**src/rtl/aes_round_sequencer.sv**
```systemverilog
// aes_round_sequencer: control FSM for an iterative AES datapath and its
// round-key expander. It holds no data. It steps through the FIPS-197 order
// one datapath operation per cycle and handshakes for each round key.
// The optional inverse cipher is built only when the macro AES_DEC_EN is
// defined. Without it, decrypt=1 at start is rejected with an err pulse.
module aes_round_sequencer #(
  parameter int KEY_TIMEOUT = 255,  // 0 disables the key_ack timeout
  parameter int TW          = 8
) (
  input  logic       clk,
  input  logic       reset,
  input  logic       start,
  input  logic [1:0] key_len,
  input  logic       decrypt,
  input  logic       abort,
  input  logic       key_ack,
  output logic       key_req,
  output logic [3:0] key_round,
  output logic       op_valid,
  output logic [2:0] op_sel,
  output logic [3:0] round,
  output logic       busy,
  output logic       done,
  output logic       err
);

  localparam logic [3:0] S_IDLE   = 4'd0;
  localparam logic [3:0] S_KEY    = 4'd1;
  localparam logic [3:0] S_ARK    = 4'd2;
  localparam logic [3:0] S_SUB    = 4'd3;
  localparam logic [3:0] S_SHIFT  = 4'd4;
  localparam logic [3:0] S_MIX    = 4'd5;
  localparam logic [3:0] S_DONE   = 4'd6;
`ifdef AES_DEC_EN
  localparam logic [3:0] S_ISUB   = 4'd7;
  localparam logic [3:0] S_ISHIFT = 4'd8;
  localparam logic [3:0] S_IMIX   = 4'd9;
`endif

  localparam logic [2:0] OP_NOP    = 3'd0;
  localparam logic [2:0] OP_ARK    = 3'd1;
  localparam logic [2:0] OP_SUB    = 3'd2;
  localparam logic [2:0] OP_SHIFT  = 3'd3;
  localparam logic [2:0] OP_MIX    = 3'd4;
`ifdef AES_DEC_EN
  localparam logic [2:0] OP_ISUB   = 3'd5;
  localparam logic [2:0] OP_ISHIFT = 3'd6;
  localparam logic [2:0] OP_IMIX   = 3'd7;
`endif

  // Last counter value before the timeout fires (only used if KEY_TIMEOUT!=0)
  localparam logic [TW-1:0] TO_LAST = TW'(KEY_TIMEOUT - 1);

  logic [3:0]    state_q, state_d;
  logic [3:0]    round_q, round_d;
  logic [3:0]    nr_q, nr_d;
  logic [TW-1:0] tmo_q, tmo_d;
`ifdef AES_DEC_EN
  logic          dec_q, dec_d;
`endif
  logic          key_req_q, key_req_d;
  logic [3:0]    key_round_q, key_round_d;
  logic          op_valid_q, op_valid_d;
  logic [2:0]    op_sel_q, op_sel_d;
  logic          busy_q, busy_d;
  logic          done_q, done_d;
  logic          err_q, err_d;

  logic          legal_start;
  logic [3:0]    nr_sel;

  // Decode the requested key size and decide whether a start is acceptable
  always_comb begin
    case (key_len)
      2'd0:    nr_sel = 4'd10;
      2'd1:    nr_sel = 4'd12;
      default: nr_sel = 4'd14;
    endcase
`ifdef AES_DEC_EN
    legal_start = (key_len != 2'd3);
`else
    legal_start = (key_len != 2'd3) && !decrypt;
`endif
  end

  // Next-state, round counter and key-wait timeout
  always_comb begin
    state_d = state_q;
    round_d = round_q;
    nr_d    = nr_q;
    tmo_d   = tmo_q;
    err_d   = 1'b0;
`ifdef AES_DEC_EN
    dec_d   = dec_q;
`endif
    case (state_q)
      S_IDLE: begin
        if (start && !abort) begin
          if (legal_start) begin
            nr_d    = nr_sel;
            round_d = 4'd0;
`ifdef AES_DEC_EN
            dec_d   = decrypt;
            if (decrypt) round_d = nr_sel;
`endif
            state_d = S_KEY;
          end else begin
            err_d = 1'b1;
          end
        end
      end
      S_KEY: begin
        if (key_ack) begin
          state_d = S_ARK;
        end else if (KEY_TIMEOUT != 0 && tmo_q == TO_LAST) begin
          err_d   = 1'b1;
          state_d = S_IDLE;
        end else begin
          tmo_d = tmo_q + TW'(1);
        end
      end
      S_ARK: begin
`ifdef AES_DEC_EN
        if (dec_q) begin
          // Initial whitening goes straight into the first inverse round;
          // later rounds pass through INV_MIX, which steps the round down.
          if (round_q == 4'd0) begin
            state_d = S_DONE;
          end else if (round_q == nr_q) begin
            round_d = round_q - 4'd1;
            state_d = S_ISHIFT;
          end else begin
            state_d = S_IMIX;
          end
        end else
`endif
        if (round_q == nr_q) begin
          state_d = S_DONE;
        end else begin
          round_d = round_q + 4'd1;
          state_d = S_SUB;
        end
      end
      S_SUB:   state_d = S_SHIFT;
      // The final round skips MixColumns
      S_SHIFT: state_d = (round_q == nr_q) ? S_KEY : S_MIX;
      S_MIX:   state_d = S_KEY;
`ifdef AES_DEC_EN
      S_ISHIFT: state_d = S_ISUB;
      S_ISUB:   state_d = S_KEY;
      S_IMIX: begin
        round_d = round_q - 4'd1;
        state_d = S_ISHIFT;
      end
`endif
      S_DONE:  state_d = S_IDLE;
      default: state_d = S_IDLE;
    endcase

    // abort overrides everything once an operation is running
    if (abort && state_q != S_IDLE) begin
      state_d = S_IDLE;
      err_d   = 1'b0;
    end
    if (state_d == S_IDLE) round_d = 4'd0;
    if (state_d == S_KEY && state_q != S_KEY) tmo_d = '0;
  end

  // Outputs are registered, decoded from the state being entered
  always_comb begin
    key_req_d   = (state_d == S_KEY);
    key_round_d = (state_d == S_KEY) ? round_d : 4'd0;
    busy_d      = (state_d != S_IDLE);
    done_d      = (state_d == S_DONE);
    op_valid_d  = 1'b1;
    case (state_d)
      S_ARK:    op_sel_d = OP_ARK;
      S_SUB:    op_sel_d = OP_SUB;
      S_SHIFT:  op_sel_d = OP_SHIFT;
      S_MIX:    op_sel_d = OP_MIX;
`ifdef AES_DEC_EN
      S_ISUB:   op_sel_d = OP_ISUB;
      S_ISHIFT: op_sel_d = OP_ISHIFT;
      S_IMIX:   op_sel_d = OP_IMIX;
`endif
      default: begin
        op_sel_d   = OP_NOP;
        op_valid_d = 1'b0;
      end
    endcase
  end

  // State and output registers with synchronous reset
  always_ff @(posedge clk) begin
    if (reset) begin
      state_q     <= S_IDLE;
      round_q     <= 4'd0;
      nr_q        <= 4'd0;
      tmo_q       <= '0;
`ifdef AES_DEC_EN
      dec_q       <= 1'b0;
`endif
      key_req_q   <= 1'b0;
      key_round_q <= 4'd0;
      op_valid_q  <= 1'b0;
      op_sel_q    <= 3'd0;
      busy_q      <= 1'b0;
      done_q      <= 1'b0;
      err_q       <= 1'b0;
    end else begin
      state_q     <= state_d;
      round_q     <= round_d;
      nr_q        <= nr_d;
      tmo_q       <= tmo_d;
`ifdef AES_DEC_EN
      dec_q       <= dec_d;
`endif
      key_req_q   <= key_req_d;
      key_round_q <= key_round_d;
      op_valid_q  <= op_valid_d;
      op_sel_q    <= op_sel_d;
      busy_q      <= busy_d;
      done_q      <= done_d;
      err_q       <= err_d;
    end
  end

  assign key_req   = key_req_q;
  assign key_round = key_round_q;
  assign op_valid  = op_valid_q;
  assign op_sel    = op_sel_q;
  assign round     = round_q;
  assign busy      = busy_q;
  assign done      = done_q;
  assign err       = err_q;

endmodule

```
**config.mk**
```make
export PLATFORM = ihp-sg13g2
export DESIGN_NAME = aes_round_sequencer
export DESIGN_NICKNAME = d
export VERILOG_FILES = /design/src/rtl/aes_round_sequencer.sv
export SDC_FILE = /design/constraint.sdc
export NUM_CORES = 1
export LEC_CHECK = 0
export ABC_CLOCK_PERIOD_IN_PS = 2300
export BUFFER_PORTS_ARGS = -buffer_cell sg13g2_buf_2
export CORE_MARGIN = 20
export CORE_UTILIZATION = 60
export CTS_CLUSTER_SIZE = 7
export DETAILED_ROUTE_END_ITERATION = 16
export PLACE_DENSITY_LB_ADDON = 0.15
export SYNTH_ARGS = -nofsm -noshare
export SYNTH_HDL_FRONTEND = slang
export SYNTH_SLANG_ARGS = --single-unit
```
**constraint.sdc**
```tcl
create_clock -name clk -period 2.3 [get_ports clk]
set_clock_uncertainty 0.15 [all_clocks]
set_input_delay 0.23 -clock clk [delete_from_list [all_inputs] [get_ports clk]]
set_output_delay 0.23 -clock clk [all_outputs]
set_load 0.01 [all_outputs]
```
==> flow_summary.html, run 1 <==
<table>
<tr><th>Metric</th><th>Value</th></tr>
<tr><th colspan="2">Placed design</th></tr>
<tr><td>Input/output buffers</td><td>23</td></tr>
<tr><td>Detailed-placement wirelength estimate</td><td>about 3.7 mm</td></tr>
<tr><td>Dpl cells</td><td>approximately 210</td></tr>
<tr><td>Final Wtd Congestion</td><td>0.508</td></tr>
<tr><th colspan="2">Synthesis</th></tr>
<tr><td>Most instantiated flip-flop cell in the synthesis netlist</td><td>sg13g2_dfrbpq_1</td></tr>
<tr><td>Leading cell type by number of instances after synthesis</td><td>sg13g2_dfrbpq_1</td></tr>
<tr><td>Per-instance average area after synthesis</td><td>17.2 µm²</td></tr>
<tr><td>Commonest cells in the synthesized netlist</td><td>30 x sg13g2_dfrbpq_1, 23 x sg13g2_nor2_1, 13 x sg13g2_nand2_1</td></tr>
<tr><td>Yosys Warn Count</td><td>1</td></tr>
<tr><td>Largest cells by area after synthesis</td><td>sg13g2_dfrbpq_1 55%, sg13g2_nor2_1 6.3%, sg13g2_xor2_1 4.9%</td></tr>
<tr><td>Area share of the leading cell type in the synthesized netlist</td><td>0.551</td></tr>
<tr><td>Number of unique standard cell types used by synthesis</td><td>30</td></tr>
<tr><td>Post-synthesis cell type with the largest combined area</td><td>sg13g2_dfrbpq_1</td></tr>
<tr><td>Register bit count reported by yosys</td><td>30</td></tr>
<tr><td>Post-synthesis cell area</td><td>approximately 2700 µm²</td></tr>
<tr><td>Cells after Synth</td><td>between 150 and 200</td></tr>
<tr><td>Portion of the post-synthesis area used by sequential elements</td><td>0.551</td></tr>
<tr><th colspan="2">Layout</th></tr>
<tr><td>Fraction of final layout cells with drive strength greater than 1</td><td>0.152</td></tr>
<tr><td>Syn-to-layout area delta</td><td>18.4%</td></tr>
<tr><td>Antenna cells</td><td>0</td></tr>
<tr><td>Number of non-filler instances in the completed layout</td><td>217</td></tr>
<tr><td>Net count reported at finish</td><td>225</td></tr>
<tr><th colspan="2">Global route</th></tr>
<tr><td>Pin count of the biggest net entering global routing</td><td>9</td></tr>
<tr><td>Aggregate global-route resource usage</td><td>0.0618</td></tr>
<tr><td>Number of antenna violations at the first check in global routing</td><td>0</td></tr>
<tr><td>Total global routing overflow</td><td>0</td></tr>
<tr><td>First-pass GRT wire length</td><td>~7.5 mm</td></tr>
<tr><td>Vias in the first global route</td><td>between 1,000 and 1,500</td></tr>
<tr><th colspan="2">Outcome</th></tr>
<tr><td>Status</td><td>complete, no violations</td></tr>
<tr><th colspan="2">Worst setup path</th></tr>
<tr><td>End of the critical path</td><td>tmo_q[1]$_SDFFE_PP0P_</td></tr>
<tr><td>Worst path max stage delay</td><td>about 360 ps</td></tr>
<tr><td>Reg-to-reg critical path endpoint</td><td>tmo_q[1]$_SDFFE_PP0P_</td></tr>
<tr><td>Startpoint class of the critical path</td><td>flop</td></tr>
<tr><td>Critical path data arrival time</td><td>approximately 1600 ps</td></tr>
<tr><td>Critical Setup Path Class</td><td>reg2reg</td></tr>
<tr><td>Setup slack of the worst register-to-register path</td><td>slightly above 600 ps</td></tr>
<tr><td>Kind of capture point of the worst setup path</td><td>flop</td></tr>
<tr><td>Critical-path maximum fanout</td><td>8</td></tr>
<tr><td>Depth of the worst register-to-register path</td><td>5</td></tr>
<tr><td>CP cell instances</td><td>nand3_1 -&gt; or3_1 -&gt; a221oi_1 -&gt; a22oi_1 -&gt; nor2_1</td></tr>
<tr><td>Crit path launch</td><td>tmo_q[1]$_SDFFE_PP0P_</td></tr>
<tr><td>Library cell contributing the largest single delay on the critical path</td><td>sg13g2_a221oi_1</td></tr>
<tr><td>Data required time at the worst endpoint</td><td>between 2000 and 2500 ps</td></tr>
<tr><td>Crit Reg-Reg Startpoint</td><td>tmo_q[1]$_SDFFE_PP0P_</td></tr>
<tr><th colspan="2">Detailed routing</th></tr>
<tr><td>Total number of vias</td><td>1,213</td></tr>
<tr><td>Total routed wirelength</td><td>approximately 4.6 mm</td></tr>
<tr><td>DR WL/cell</td><td>~21 µm</td></tr>
<tr><td>Number of iterations in the first detailed-routing pass</td><td>4</td></tr>
<tr><td>Iter 0 DRT Violations</td><td>between 150 and 200</td></tr>
<tr><td>Via count normalized by instance count</td><td>around 5.6</td></tr>
<tr><td>Number of nets with antenna violations after detailed routing</td><td>0</td></tr>
<tr><td>DRC violation count after routing</td><td>0</td></tr>
<tr><th colspan="2">Power and ir drop</th></tr>
<tr><td>Largest vdd supply drop</td><td>just over 3 mV</td></tr>
<tr><td>Static leakage</td><td>69.0 nW</td></tr>
<tr><td>PD cells</td><td>around 300 nW/µm²</td></tr>
<tr><th colspan="2">CTS</th></tr>
<tr><td>TritonCTS clock tree</td><td>done</td></tr>
<tr><td>Insertion delay to the later sink of the worst-skew pair</td><td>230 ps</td></tr>
<tr><td>CTS Root Buffer Type</td><td>sg13g2_buf_2</td></tr>
<tr><td>Gates resized, CTS repair</td><td>0</td></tr>
<tr><td>Total number of H-tree levels</td><td>3</td></tr>
<tr><td>Clock-pin slew on the worst setup and hold paths</td><td>50 ps</td></tr>
<tr><td>CTS buffer count</td><td>9</td></tr>
<tr><td>Total clock sinks</td><td>30</td></tr>
<tr><td>Worst-case clock buffer depth</td><td>2</td></tr>
<tr><th colspan="2">Die</th></tr>
<tr><td>Initial Util</td><td>0.666</td></tr>
<tr><td>Number of core rows</td><td>16</td></tr>
<tr><td>Number of tap instances</td><td>0</td></tr>
<tr><td>I/O pin total</td><td>24</td></tr>
<tr><td>Die footprint</td><td>approximately 11,000 µm²</td></tr>
<tr><td>Placeable core region</td><td>approximately 4000 µm²</td></tr>
<tr><td>Die height</td><td>between 100 and 150 µm</td></tr>
<tr><td>Chip width</td><td>between 100 and 150 µm</td></tr>
<tr><th colspan="2">STA</th></tr>
<tr><td>Sum Neg Setup Slack</td><td>0 ps</td></tr>
<tr><td>Worst slew pin tran</td><td>approximately 400 ps</td></tr>
<tr><td>Endpoints failing hold</td><td>0</td></tr>
<tr><td>Pins over their fanout limit</td><td>0</td></tr>
<tr><td>Final worst path period share</td><td>0.730</td></tr>
<tr><td>Min Clock Period, post-route</td><td>1680 ps</td></tr>
<tr><td>Unrepaired setup endpoints after global routing</td><td>false</td></tr>
<tr><td>Worst rel slew slack</td><td>0.839</td></tr>
<tr><td>Number of setup violations in the final report</td><td>0</td></tr>
<tr><td>Number of pins with negative max-slew slack in the final report</td><td>0</td></tr>
<tr><td>Peak clock frequency supported by timing</td><td>between 500 and 600 MHz</td></tr>
<tr><th colspan="2">Run</th></tr>
<tr><td>Number of max-cap violations</td><td>0</td></tr>
<tr><th colspan="2">Min path</th></tr>
<tr><td>Worst hold path class</td><td>in2reg</td></tr>
</table>
## cell usage in the layout (no fill, tap or decap), drive strengths merged
cell type,synthesis,final
a21o,3,3
a21oi,10,10
a221oi,1,1
a22oi,1,1
and2,7,7
and3,1,1
and4,2,2
buf,4,34
dfrbpq,30,30
dlygate4sd3,0,1
inv,7,9
mux2,1,1
nand2,13,13
nand2b,3,3
nand3,5,5
nand3b,1,1
nand4,4,4
nor2,23,23
nor2b,2,2
nor3,9,9
nor4,2,2
o21ai,4,4
or2,5,5
or3,2,2
or4,1,1
tiehi,1,30
xnor2,4,4
xor2,9,9
## sequential cells by signal, indices dropped and copies added (netlist names), 3 cells and up
signal,flops
key_round,4
nr_q,3
tmo_q,8
round,4
state_q,3
op_sel,3
## metal layers
metal,routed length (µm),up-vias,GRT usage,share of wire
Metal5,4,-,0,0.00087
Metal4,208,2,0,0.045
Metal3,2050,44,0.0960,0.44
Metal2,2350,529,0.159,0.51
Metal1,-,638,-,-
## logic make-up (layout without fill, tap and decap cells)
| kind of cell | after synthesis | after routing | share of synthesized area |
|---|---|---|---|
| AND/OR/NAND/NOR | 80 | 80 | 0.263 |
| buffers and inverters | 11 | 44 | 0.0347 |
| other | 1 | 30 | 0.00272 |
| AO/OA/AOI/OAI | 19 | 19 | 0.0714 |
| multiplexers | 1 | 1 | 0.00680 |
| flip-flops | 30 | 30 | 0.551 |
| XOR/XNOR | 13 | 13 | 0.0707 |
## cell type report
cell class,instances,area (µm²)
Clock buffer,9,81.6
Clock inverter,2,10.9
Fill cell,160,847
Inverter,7,39.9
Multi-Input combinational cell,113,1100
Sequential cell,30,1470
Tie cell,30,218
Timing Repair Buffer,26,240
## worst min path at each step
stage / cells after the start / to / slack, ps / startpoint
global placement: 2 / nr_q[3]$_SDFFE_PP0P_ / 140 / nr_q[3]$_SDFFE_PP0P_
finish: 3 / nr_q[2]$_SDFFE_PP0P_ / 50 / key_len[1]
global route: 3 / nr_q[2]$_SDFFE_PP0P_ / 50 / key_len[1]
CTS: 2 / nr_q[1]$_SDFFE_PP0P_ / 10 / reset
floorplan: 2 / nr_q[3]$_SDFFE_PP0P_ / 120 / nr_q[3]$_SDFFE_PP0P_
detailed placement: 2 / nr_q[3]$_SDFFE_PP0P_ / 160 / nr_q[3]$_SDFFE_PP0P_
## timing repair
action	CTS	global route
hold buffers	0	1
setup buffers	0	0
hold endpoints to repair	0	1
## worst max-delay path, delay by kind of cell (launching register included)
kind	cells	cell delay (ps)
AO/OA/AOI/OAI	2	720
AND/OR/NAND/NOR	3	440
flip-flops	1	240
## through the flow
step / power (mW) / cell area [µm²] / hold slack, ps / worst slack [ps] / utilization
after floorplan: 0.769 / 2880 / 123 / 996 / -
after global placement: 0.783 / 3050 / 141 / 733 / 0.761
after detailed placement: 0.786 / 3050 / 163 / 664 / 0.761
after CTS: 0.972 / 3140 / 11.8 / 646 / 0.784
after global routing: 1.00 / 3160 / 48.4 / 492 / 0.788
final: 0.973 / 3160 / 48.6 / 621 / 0.788
## power breakdown
part | switching [mW] | internal (mW)
logic | 0.0400 | 0.0204
registers | 0.00419 | 0.714
clock network | 0.115 | 0.0791
No activity file was read; power rests on OpenSTA's default activity.
==> run 2: changes to the inputs <==
- ABC_CLOCK_PERIOD_IN_PS: 2300 -> 1390
- CORE_UTILIZATION: 60 -> 50
- clock period: 2.3 -> 1.39 ns (I/O delays scaled with it)
==> run 2 against run 1 <==
Effect of this change:
- largest cell class unchanged
- global-route usage is 0.74 points lower
- sequential share of layout area down 3.3 points
- sequential power up 66%
- clock-buffer cell count unchanged
- total power is 80% higher
- utilization down 9.9 points
- critical endpoint is now tmo_q[3]$_SDFFE_PP0P_
==> flow_summary.html, run 2 (same netlist as run 1, synthesis figures left out) <==
<table>
<tr><th>Metric</th><th>Value</th></tr>
<tr><th colspan="2">Outcome</th></tr>
<tr><td>Status</td><td>complete, no violations</td></tr>
<tr><th colspan="2">Detailed routing</th></tr>
<tr><td>Iter 0 DRT Violations</td><td>54 (-65%)</td></tr>
<tr><td>Amount of wire on Metal4 after detailed routing</td><td>141 µm (-32%)</td></tr>
<tr><td>Top layer reached by signal wires</td><td>Metal4</td></tr>
<tr><td>Metal2 WL</td><td>2.35 mm (about the same)</td></tr>
<tr><td>Via count normalized by instance count</td><td>5.21 (-6.8%)</td></tr>
<tr><td>DRC violation count after routing</td><td>0 (unchanged)</td></tr>
<tr><td>Number of iterations in the first detailed-routing pass</td><td>4 (unchanged)</td></tr>
<tr><td>Total routed wirelength</td><td>4.64 mm (+0.76%)</td></tr>
<tr><td>Number of nets with antenna violations after detailed routing</td><td>0 (unchanged)</td></tr>
<tr><td>Metal3 wire length</td><td>2.15 mm (+5.1%)</td></tr>
<tr><td>DR WL/cell</td><td>19.5 µm (-8.1%)</td></tr>
<tr><td>Total number of vias</td><td>1,240 (+2.2%)</td></tr>
<tr><th colspan="2">Global route</th></tr>
<tr><td>Total global routing overflow</td><td>0 (unchanged)</td></tr>
<tr><td>First-pass GRT wire length</td><td>7.43 mm (-0.30%)</td></tr>
<tr><td>Pin count of the biggest net entering global routing</td><td>9 (unchanged)</td></tr>
<tr><td>Vias in the first global route</td><td>1,306 (+5.6%)</td></tr>
<tr><td>Aggregate global-route resource usage</td><td>0.0543 (-0.00743)</td></tr>
<tr><td>Number of antenna violations at the first check in global routing</td><td>0 (unchanged)</td></tr>
<tr><th colspan="2">STA</th></tr>
<tr><td>Min Clock Period, post-route</td><td>~1300 ps</td></tr>
<tr><td>Number of setup violations in the final report</td><td>0 (unchanged)</td></tr>
<tr><td>Final critical-path setup slack</td><td>58.6 ps (-563 ps)</td></tr>
<tr><td>Pins over their fanout limit</td><td>0 (unchanged)</td></tr>
<tr><td>Peak clock frequency supported by timing</td><td>between 700 and 800 MHz</td></tr>
<tr><td>Number of pins with negative max-slew slack in the final report</td><td>0 (unchanged)</td></tr>
<tr><td>Hold slack final</td><td>16.2 ps (-32.4 ps)</td></tr>
<tr><td>Final worst path period share</td><td>0.958</td></tr>
<tr><td>Worst rel slew slack</td><td>0.913 (+0.0748)</td></tr>
<tr><td>Sum Neg Setup Slack</td><td>0 ps (unchanged)</td></tr>
<tr><td>Endpoints failing hold</td><td>0 (unchanged)</td></tr>
<tr><td>Worst slew pin tran</td><td>217 ps (-188 ps)</td></tr>
<tr><th colspan="2">Die</th></tr>
<tr><td>Initial Util</td><td>0.541 (-0.125)</td></tr>
<tr><td>Number of core rows</td><td>18 (+2)</td></tr>
<tr><td>Placeable core region</td><td>4930 µm² (+23%)</td></tr>
<tr><td>Number of tap instances</td><td>0 (unchanged)</td></tr>
<tr><td>Die height</td><td>113 µm (+6.0%)</td></tr>
<tr><td>I/O pin total</td><td>24 (unchanged)</td></tr>
<tr><td>Die footprint</td><td>12,800 µm² (+12%)</td></tr>
<tr><td>Chip width</td><td>113 µm (+6.0%)</td></tr>
<tr><th colspan="2">Power and ir drop</th></tr>
<tr><td>PD cells</td><td>514 nW/µm² (+67%)</td></tr>
<tr><td>Largest vdd supply drop</td><td>4.16 mV (+34%)</td></tr>
<tr><td>Overall power of the completed layout</td><td>1.75 mW (+80%)</td></tr>
<tr><td>Static leakage</td><td>108 nW (+57%)</td></tr>
<tr><th colspan="2">Worst setup path</th></tr>
<tr><td>Library cell contributing the largest single delay on the critical path</td><td>sg13g2_dlygate4sd3_1</td></tr>
<tr><td>Largest delay contributor family on the critical path</td><td>buffers and inverters</td></tr>
<tr><td>Critical-path maximum fanout</td><td>6 (-2)</td></tr>
<tr><td>Worst path max stage delay</td><td>360 ps (about the same)</td></tr>
<tr><td>Kind of capture point of the worst setup path</td><td>flop</td></tr>
<tr><td>Critical path data arrival time</td><td>1270 ps (-360 ps)</td></tr>
<tr><td>Crit path launch</td><td>key_ack</td></tr>
<tr><td>Setup slack of the worst register-to-register path</td><td>90 ps (-530 ps)</td></tr>
<tr><td>Data required time at the worst endpoint</td><td>1330 ps (-920 ps)</td></tr>
<tr><td>CP cell instances</td><td>dlygate4sd3_1 -&gt; buf_2 -&gt; nor2b_1 -&gt; and2_1 -&gt; buf_1 -&gt; nand4_1 -&gt; xor2_1 -&gt; nor2_1</td></tr>
<tr><td>Critical Setup Path Class</td><td>in2reg</td></tr>
<tr><td>Crit Reg-Reg Startpoint</td><td>tmo_q[3]$_SDFFE_PP0P_</td></tr>
<tr><td>Buffers and inverters on the worst path</td><td>3 (+3)</td></tr>
<tr><td>Startpoint class of the critical path</td><td>input port</td></tr>
<tr><th colspan="2">Run</th></tr>
<tr><td>Number of max-cap violations</td><td>0 (unchanged)</td></tr>
<tr><th colspan="2">Layout</th></tr>
<tr><td>Most common cell after layout, fill and taps aside</td><td>sg13g2_tiehi</td></tr>
<tr><td>Number of non-filler instances in the completed layout</td><td>238 (+9.7%)</td></tr>
<tr><td>Syn-to-layout area delta</td><td>27.5%</td></tr>
<tr><td>Area used by multi-input combinational logic</td><td>1120 µm² (+1.5%)</td></tr>
<tr><td>Largest register by flop count</td><td>tmo_q</td></tr>
<tr><td>Net count reported at finish</td><td>246 (+9.3%)</td></tr>
<tr><td>Top library cells by usage in the layout, fill and taps aside</td><td>30 x sg13g2_tiehi, 29 x sg13g2_dfrbpq_1, 26 x sg13g2_buf_2</td></tr>
<tr><td>Max reg flops</td><td>8 (unchanged)</td></tr>
<tr><td>Fraction of final layout cells with drive strength greater than 1</td><td>0.168 (+0.0160)</td></tr>
<tr><td>Fill cell total of the finished layout</td><td>260 (+63%)</td></tr>
<tr><td>Final non-filler cell area</td><td>3400 µm² (+7.7%)</td></tr>
<tr><td>Area taken by flip-flops and latches</td><td>1470 µm² (+0.12%)</td></tr>
<tr><td>Share of the core filled with cells</td><td>0.690 (-0.0987)</td></tr>
<tr><td>Antenna cells</td><td>0 (unchanged)</td></tr>
<tr><th colspan="2">CTS</th></tr>
<tr><td>Clock-pin slew on the worst setup and hold paths</td><td>40 ps (about the same)</td></tr>
<tr><td>Worst-case clock buffer depth</td><td>2 (unchanged)</td></tr>
<tr><td>Insertion delay to the later sink of the worst-skew pair</td><td>210 ps (-20 ps)</td></tr>
<tr><td>Total clock sinks</td><td>30 (unchanged)</td></tr>
<tr><td>CTS Root Buffer Type</td><td>sg13g2_buf_4</td></tr>
<tr><td>Total number of H-tree levels</td><td>3 (unchanged)</td></tr>
<tr><td>TritonCTS clock tree</td><td>done</td></tr>
<tr><td>CTS buffer count</td><td>9 (unchanged)</td></tr>
<tr><th colspan="2">Min path</th></tr>
<tr><td>Worst hold path class</td><td>in2reg</td></tr>
<tr><td>Min-Delay Startpoint</td><td>abort</td></tr>
<tr><th colspan="2">Placed design</th></tr>
<tr><td>Detailed-placement wirelength estimate</td><td>3.59 mm (-3.1%)</td></tr>
<tr><td>Dpl ws</td><td>-6.14 ps (-670 ps)</td></tr>
<tr><td>Final Wtd Congestion</td><td>0.526 (+3.6%)</td></tr>
<tr><td>DP Area</td><td>3150 µm² (+3.4%)</td></tr>
<tr><td>Dpl cells</td><td>219 (+6.8%)</td></tr>
<tr><td>Input/output buffers</td><td>23 (unchanged)</td></tr>
</table>
==> run 2: cell count changes in the layout (fill, tap and decap cells not counted) <==
cell,previous run,this run
sg13g2_nand2b_1,3,2
sg13g2_nor3_1,9,8
sg13g2_dfrbpq_1,30,29
sg13g2_nand2_1,13,12
sg13g2_nand2_2,0,1
sg13g2_nor3_2,0,1
sg13g2_buf_1,2,18
sg13g2_dfrbpq_2,0,1
sg13g2_buf_2,32,26
sg13g2_nand2b_2,0,1
sg13g2_dlygate4sd3_1,1,3
sg13g2_buf_4,0,9
==> run 2: final cells by class <==
| type | count | share of cell area |
|---|---|---|
| inverter | 7 | 0.0117 |
| sequential | 30 | 0.433 |
| clock buffer | 9 | 0.0384 |
| tie | 30 | 0.0640 |
| timing repair buffer | 47 | 0.122 |
| multi-input combinational | 113 | 0.328 |
| clock inverter | 2 | 0.00320 |
==> run 2: worst min-delay path: stages <==
cell           delay, ps
sg13g2_buf_2          60
sg13g2_inv_1          50
sg13g2_and4_1         90
==> run 2: routing by layer <==
metal / track usage / vias up
Metal1: - / 683
Metal2: 0.133 / 531
Metal3: 0.0897 / 26
Metal4: 0 / 0
Metal5: 0 / -
==> run 2: path summary, 6_finish.rpt <==
kind | end | depth (start not counted)
worst max register to register | tmo_q[3]$_SDFFE_PP0P_ | 7
worst max-delay path | tmo_q[3]$_SDFFE_PP0P_ | 8
worst min register to register | nr_q[3]$_SDFFE_PP0P_ | 2
worst min-delay path | op_valid$_SDFF_PP0_ | 3
==> run 2: power breakdown <==
group          switching (mW)  internal, mW  total (mW)
logic                  0.0658        0.0456       0.111
registers             0.00665          1.19        1.19
clock network           0.204         0.241       0.445
==> run 2: timing repair <==
item                                    CTS  global route
endpoints found under the setup margin    7            20
setup buffers                             1             4
hold buffers                              3             0
pin swaps                                 1             3
endpoints found under the hold margin     4             0
gates cloned                              0             0
gates resized for setup                   0             5
==> run 3: changes to the inputs <==
- BUFFER_PORTS_ARGS: -buffer_cell sg13g2_buf_2 -> -buffer_cell sg13g2_buf_4
==> run 3 against run 2 <==
Effect of this change:
- cell count grew 0.84%
- sequential power about the same
- final area up 4.7%
- critical path depth did not move
- flip-flop and latch count unchanged
==> flow_summary.html, run 3 (same netlist as run 1, synthesis figures left out) <==
<table>
<tr><th>Metric</th><th>Value</th></tr>
<tr><th colspan="2">Placed design</th></tr>
<tr><td>Dpl cells</td><td>223 (+1.8%)</td></tr>
<tr><td>Input/output buffers</td><td>23 (unchanged)</td></tr>
<tr><td>Detailed-placement wirelength estimate</td><td>3.75 mm (+4.3%)</td></tr>
<tr><td>DP Area</td><td>3310 µm² (+4.9%)</td></tr>
<tr><td>Final Wtd Congestion</td><td>0.517 (-1.9%)</td></tr>
<tr><th colspan="2">Detailed routing</th></tr>
<tr><td>Iter 0 DRT Violations</td><td>57 (+5.6%)</td></tr>
<tr><td>Number of iterations in the first detailed-routing pass</td><td>4 (unchanged)</td></tr>
<tr><td>DRC violation count after routing</td><td>0 (unchanged)</td></tr>
<tr><td>Total number of vias</td><td>1,268 (+2.3%)</td></tr>
<tr><td>DR WL/cell</td><td>19.6 µm (+0.23%)</td></tr>
<tr><td>Number of nets with antenna violations after detailed routing</td><td>0 (unchanged)</td></tr>
<tr><td>Via count normalized by instance count</td><td>5.28 (+1.4%)</td></tr>
<tr><td>Total routed wirelength</td><td>4.69 mm (+1.1%)</td></tr>
<tr><th colspan="2">Die</th></tr>
<tr><td>Number of tap instances</td><td>0 (unchanged)</td></tr>
<tr><td>Die footprint</td><td>12,800 µm² (unchanged)</td></tr>
<tr><td>Chip width</td><td>113 µm (unchanged)</td></tr>
<tr><td>Die height</td><td>113 µm (unchanged)</td></tr>
<tr><td>I/O pin total</td><td>24 (unchanged)</td></tr>
<tr><td>Number of core rows</td><td>18 (unchanged)</td></tr>
<tr><td>Placeable core region</td><td>4930 µm² (unchanged)</td></tr>
<tr><td>Initial Util</td><td>0.541 (unchanged)</td></tr>
<tr><th colspan="2">Global route</th></tr>
<tr><td>Pin count of the biggest net entering global routing</td><td>9 (unchanged)</td></tr>
<tr><td>First-pass GRT wire length</td><td>7.50 mm (+0.87%)</td></tr>
<tr><td>Aggregate global-route resource usage</td><td>0.0544 (+0.0000825)</td></tr>
<tr><td>Total global routing overflow</td><td>0 (unchanged)</td></tr>
<tr><td>Number of antenna violations at the first check in global routing</td><td>0 (unchanged)</td></tr>
<tr><td>Vias in the first global route</td><td>1,288 (-1.4%)</td></tr>
<tr><th colspan="2">STA</th></tr>
<tr><td>Worst rel slew slack</td><td>0.911 (-0.00197)</td></tr>
<tr><td>Peak clock frequency supported by timing</td><td>746 MHz (-0.73%)</td></tr>
<tr><td>Worst slew pin tran</td><td>222 ps (+4.93 ps)</td></tr>
<tr><td>Number of pins with negative max-slew slack in the final report</td><td>0 (unchanged)</td></tr>
<tr><td>Min Clock Period, post-route</td><td>1340 ps (+9.85 ps)</td></tr>
<tr><td>Number of setup violations in the final report</td><td>0 (unchanged)</td></tr>
<tr><td>Hold slack final</td><td>23.8 ps (+7.61 ps)</td></tr>
<tr><td>Final worst path period share</td><td>0.965 (+0.00709)</td></tr>
<tr><td>Endpoints failing hold</td><td>0 (unchanged)</td></tr>
<tr><td>Pins over their fanout limit</td><td>0 (unchanged)</td></tr>
<tr><th colspan="2">Worst setup path</th></tr>
<tr><td>Data required time at the worst endpoint</td><td>1330 ps (about the same)</td></tr>
<tr><td>Critical-path maximum fanout</td><td>6 (unchanged)</td></tr>
<tr><td>Critical path data arrival time</td><td>1280 ps (about the same)</td></tr>
<tr><td>Startpoint class of the critical path</td><td>input port</td></tr>
<tr><td>Critical Setup Path Class</td><td>in2reg</td></tr>
<tr><td>Kind of capture point of the worst setup path</td><td>flop</td></tr>
<tr><th colspan="2">CTS</th></tr>
<tr><td>Worst-case clock buffer depth</td><td>2 (unchanged)</td></tr>
<tr><td>CTS Root Buffer Type</td><td>sg13g2_buf_4</td></tr>
<tr><td>Clock-pin slew on the worst setup and hold paths</td><td>40 ps (about the same)</td></tr>
<tr><td>TritonCTS clock tree</td><td>done</td></tr>
<tr><td>Total clock sinks</td><td>30 (unchanged)</td></tr>
<tr><td>Insertion delay to the later sink of the worst-skew pair</td><td>210 ps (about the same)</td></tr>
<tr><td>Total number of H-tree levels</td><td>3 (unchanged)</td></tr>
<tr><td>CTS buffer count</td><td>9 (unchanged)</td></tr>
<tr><th colspan="2">Outcome</th></tr>
<tr><td>Status</td><td>complete, no violations</td></tr>
<tr><th colspan="2">Layout</th></tr>
<tr><td>Area taken by flip-flops and latches</td><td>1470 µm² (-0.12%)</td></tr>
<tr><td>Most common cell after layout, fill and taps aside</td><td>sg13g2_buf_4</td></tr>
<tr><td>Top library cells by usage in the layout, fill and taps aside</td><td>33 x sg13g2_buf_4, 30 x sg13g2_dfrbpq_1, 30 x sg13g2_tiehi</td></tr>
<tr><td>Max reg flops</td><td>8 (unchanged)</td></tr>
<tr><td>Syn-to-layout area delta</td><td>33.5%</td></tr>
<tr><td>Fraction of final layout cells with drive strength greater than 1</td><td>0.179 (+0.0111)</td></tr>
<tr><td>Final non-filler cell area</td><td>3560 µm² (+4.7%)</td></tr>
<tr><td>Largest register by flop count</td><td>tmo_q</td></tr>
<tr><td>Area used by multi-input combinational logic</td><td>1130 µm² (+1.5%)</td></tr>
<tr><td>Fill cell total of the finished layout</td><td>224 (-14%)</td></tr>
<tr><td>Antenna cells</td><td>0 (unchanged)</td></tr>
<tr><td>Number of non-filler instances in the completed layout</td><td>240 (+0.84%)</td></tr>
<tr><td>Net count reported at finish</td><td>248 (+0.81%)</td></tr>
<tr><th colspan="2">Power and ir drop</th></tr>
<tr><td>Static leakage</td><td>106 nW (-1.8%)</td></tr>
<tr><td>Largest vdd supply drop</td><td>3.96 mV (-4.8%)</td></tr>
<tr><td>PD cells</td><td>492 nW/µm² (-4.3%)</td></tr>
<tr><th colspan="2">Run</th></tr>
<tr><td>Number of max-cap violations</td><td>0 (unchanged)</td></tr>
<tr><th colspan="2">Min path</th></tr>
<tr><td>Worst hold path class</td><td>in2reg</td></tr>
</table>
## run 3: what timing repair did
| action | in CTS | in global routing |
|---|---|---|
| hold buffers | 3 | 0 |
| setup endpoints to repair | 2 | 15 |
| setup buffers | 0 | 3 |
| resized for setup | 2 | 7 |
| endpoints found under the hold margin | 4 | 0 |
| pin swaps | 0 | 4 |
## run 3: path summary, 6_finish.rpt
kind / from / end / slack (ps) / cells past startpoint
max: key_ack / tmo_q[3]$_SDFFE_PP0P_ / 50 / 8
max reg2reg: nr_q[2]$_SDFFE_PP0P_ / tmo_q[6]$_SDFFE_PP0P_ / 90 / 6
min reg2reg: nr_q[3]$_SDFFE_PP0P_ / nr_q[3]$_SDFFE_PP0P_ / 150 / 2
min: decrypt / nr_q[1]$_SDFFE_PP0P_ / 20 / 3
## run 3: per-stage QoR
step	setup TNS [ps]	power [mW]	setup WS, ps	utilization
6_report	0	1.75	48.7	0.723
5_1_grt	-1.89	1.82	-1.30	0.723
4_1_cts	0	1.76	30.8	0.712
3_5_place_dp	0	1.32	1.37	0.671
3_3_place_gp	0	1.31	34.4	0.671
2_1_floorplan	0	1.27	85.8	-
## run 3: where the power goes
group	switching, mW	internal [mW]
clock network	0.196	0.240
registers	0.00496	1.19
logic	0.0704	0.0556
## run 3: layout make-up
| type | instances | share of cell area |
|---|---|---|
| clock buffers | 9 | 0.0367 |
| clock inverters | 2 | 0.00305 |
| inverters | 7 | 0.0112 |
| multi-input cells | 113 | 0.318 |
| flip-flops and latches | 30 | 0.412 |
| tie cells | 30 | 0.0611 |
| repair buffers | 49 | 0.158 |
## run 3: layer usage
layer | routed length, µm | vias up | GRT usage
Metal1 | - | 684 | -
Metal2 | 2270 | 546 | 0.133
Metal3 | 2220 | 38 | 0.0897
Metal4 | 209 | 0 | 0
Metal5 | 0 | - | 0
## run 3: critical path, cell delays in order
cell and delay, ps:
sg13g2_dlygate4sd3_1 360, sg13g2_buf_4 80, sg13g2_nor2b_1 90, sg13g2_and2_1 120, sg13g2_buf_1 140, sg13g2_nand4_1 150
sg13g2_xor2_1 130, sg13g2_nor2_1 60
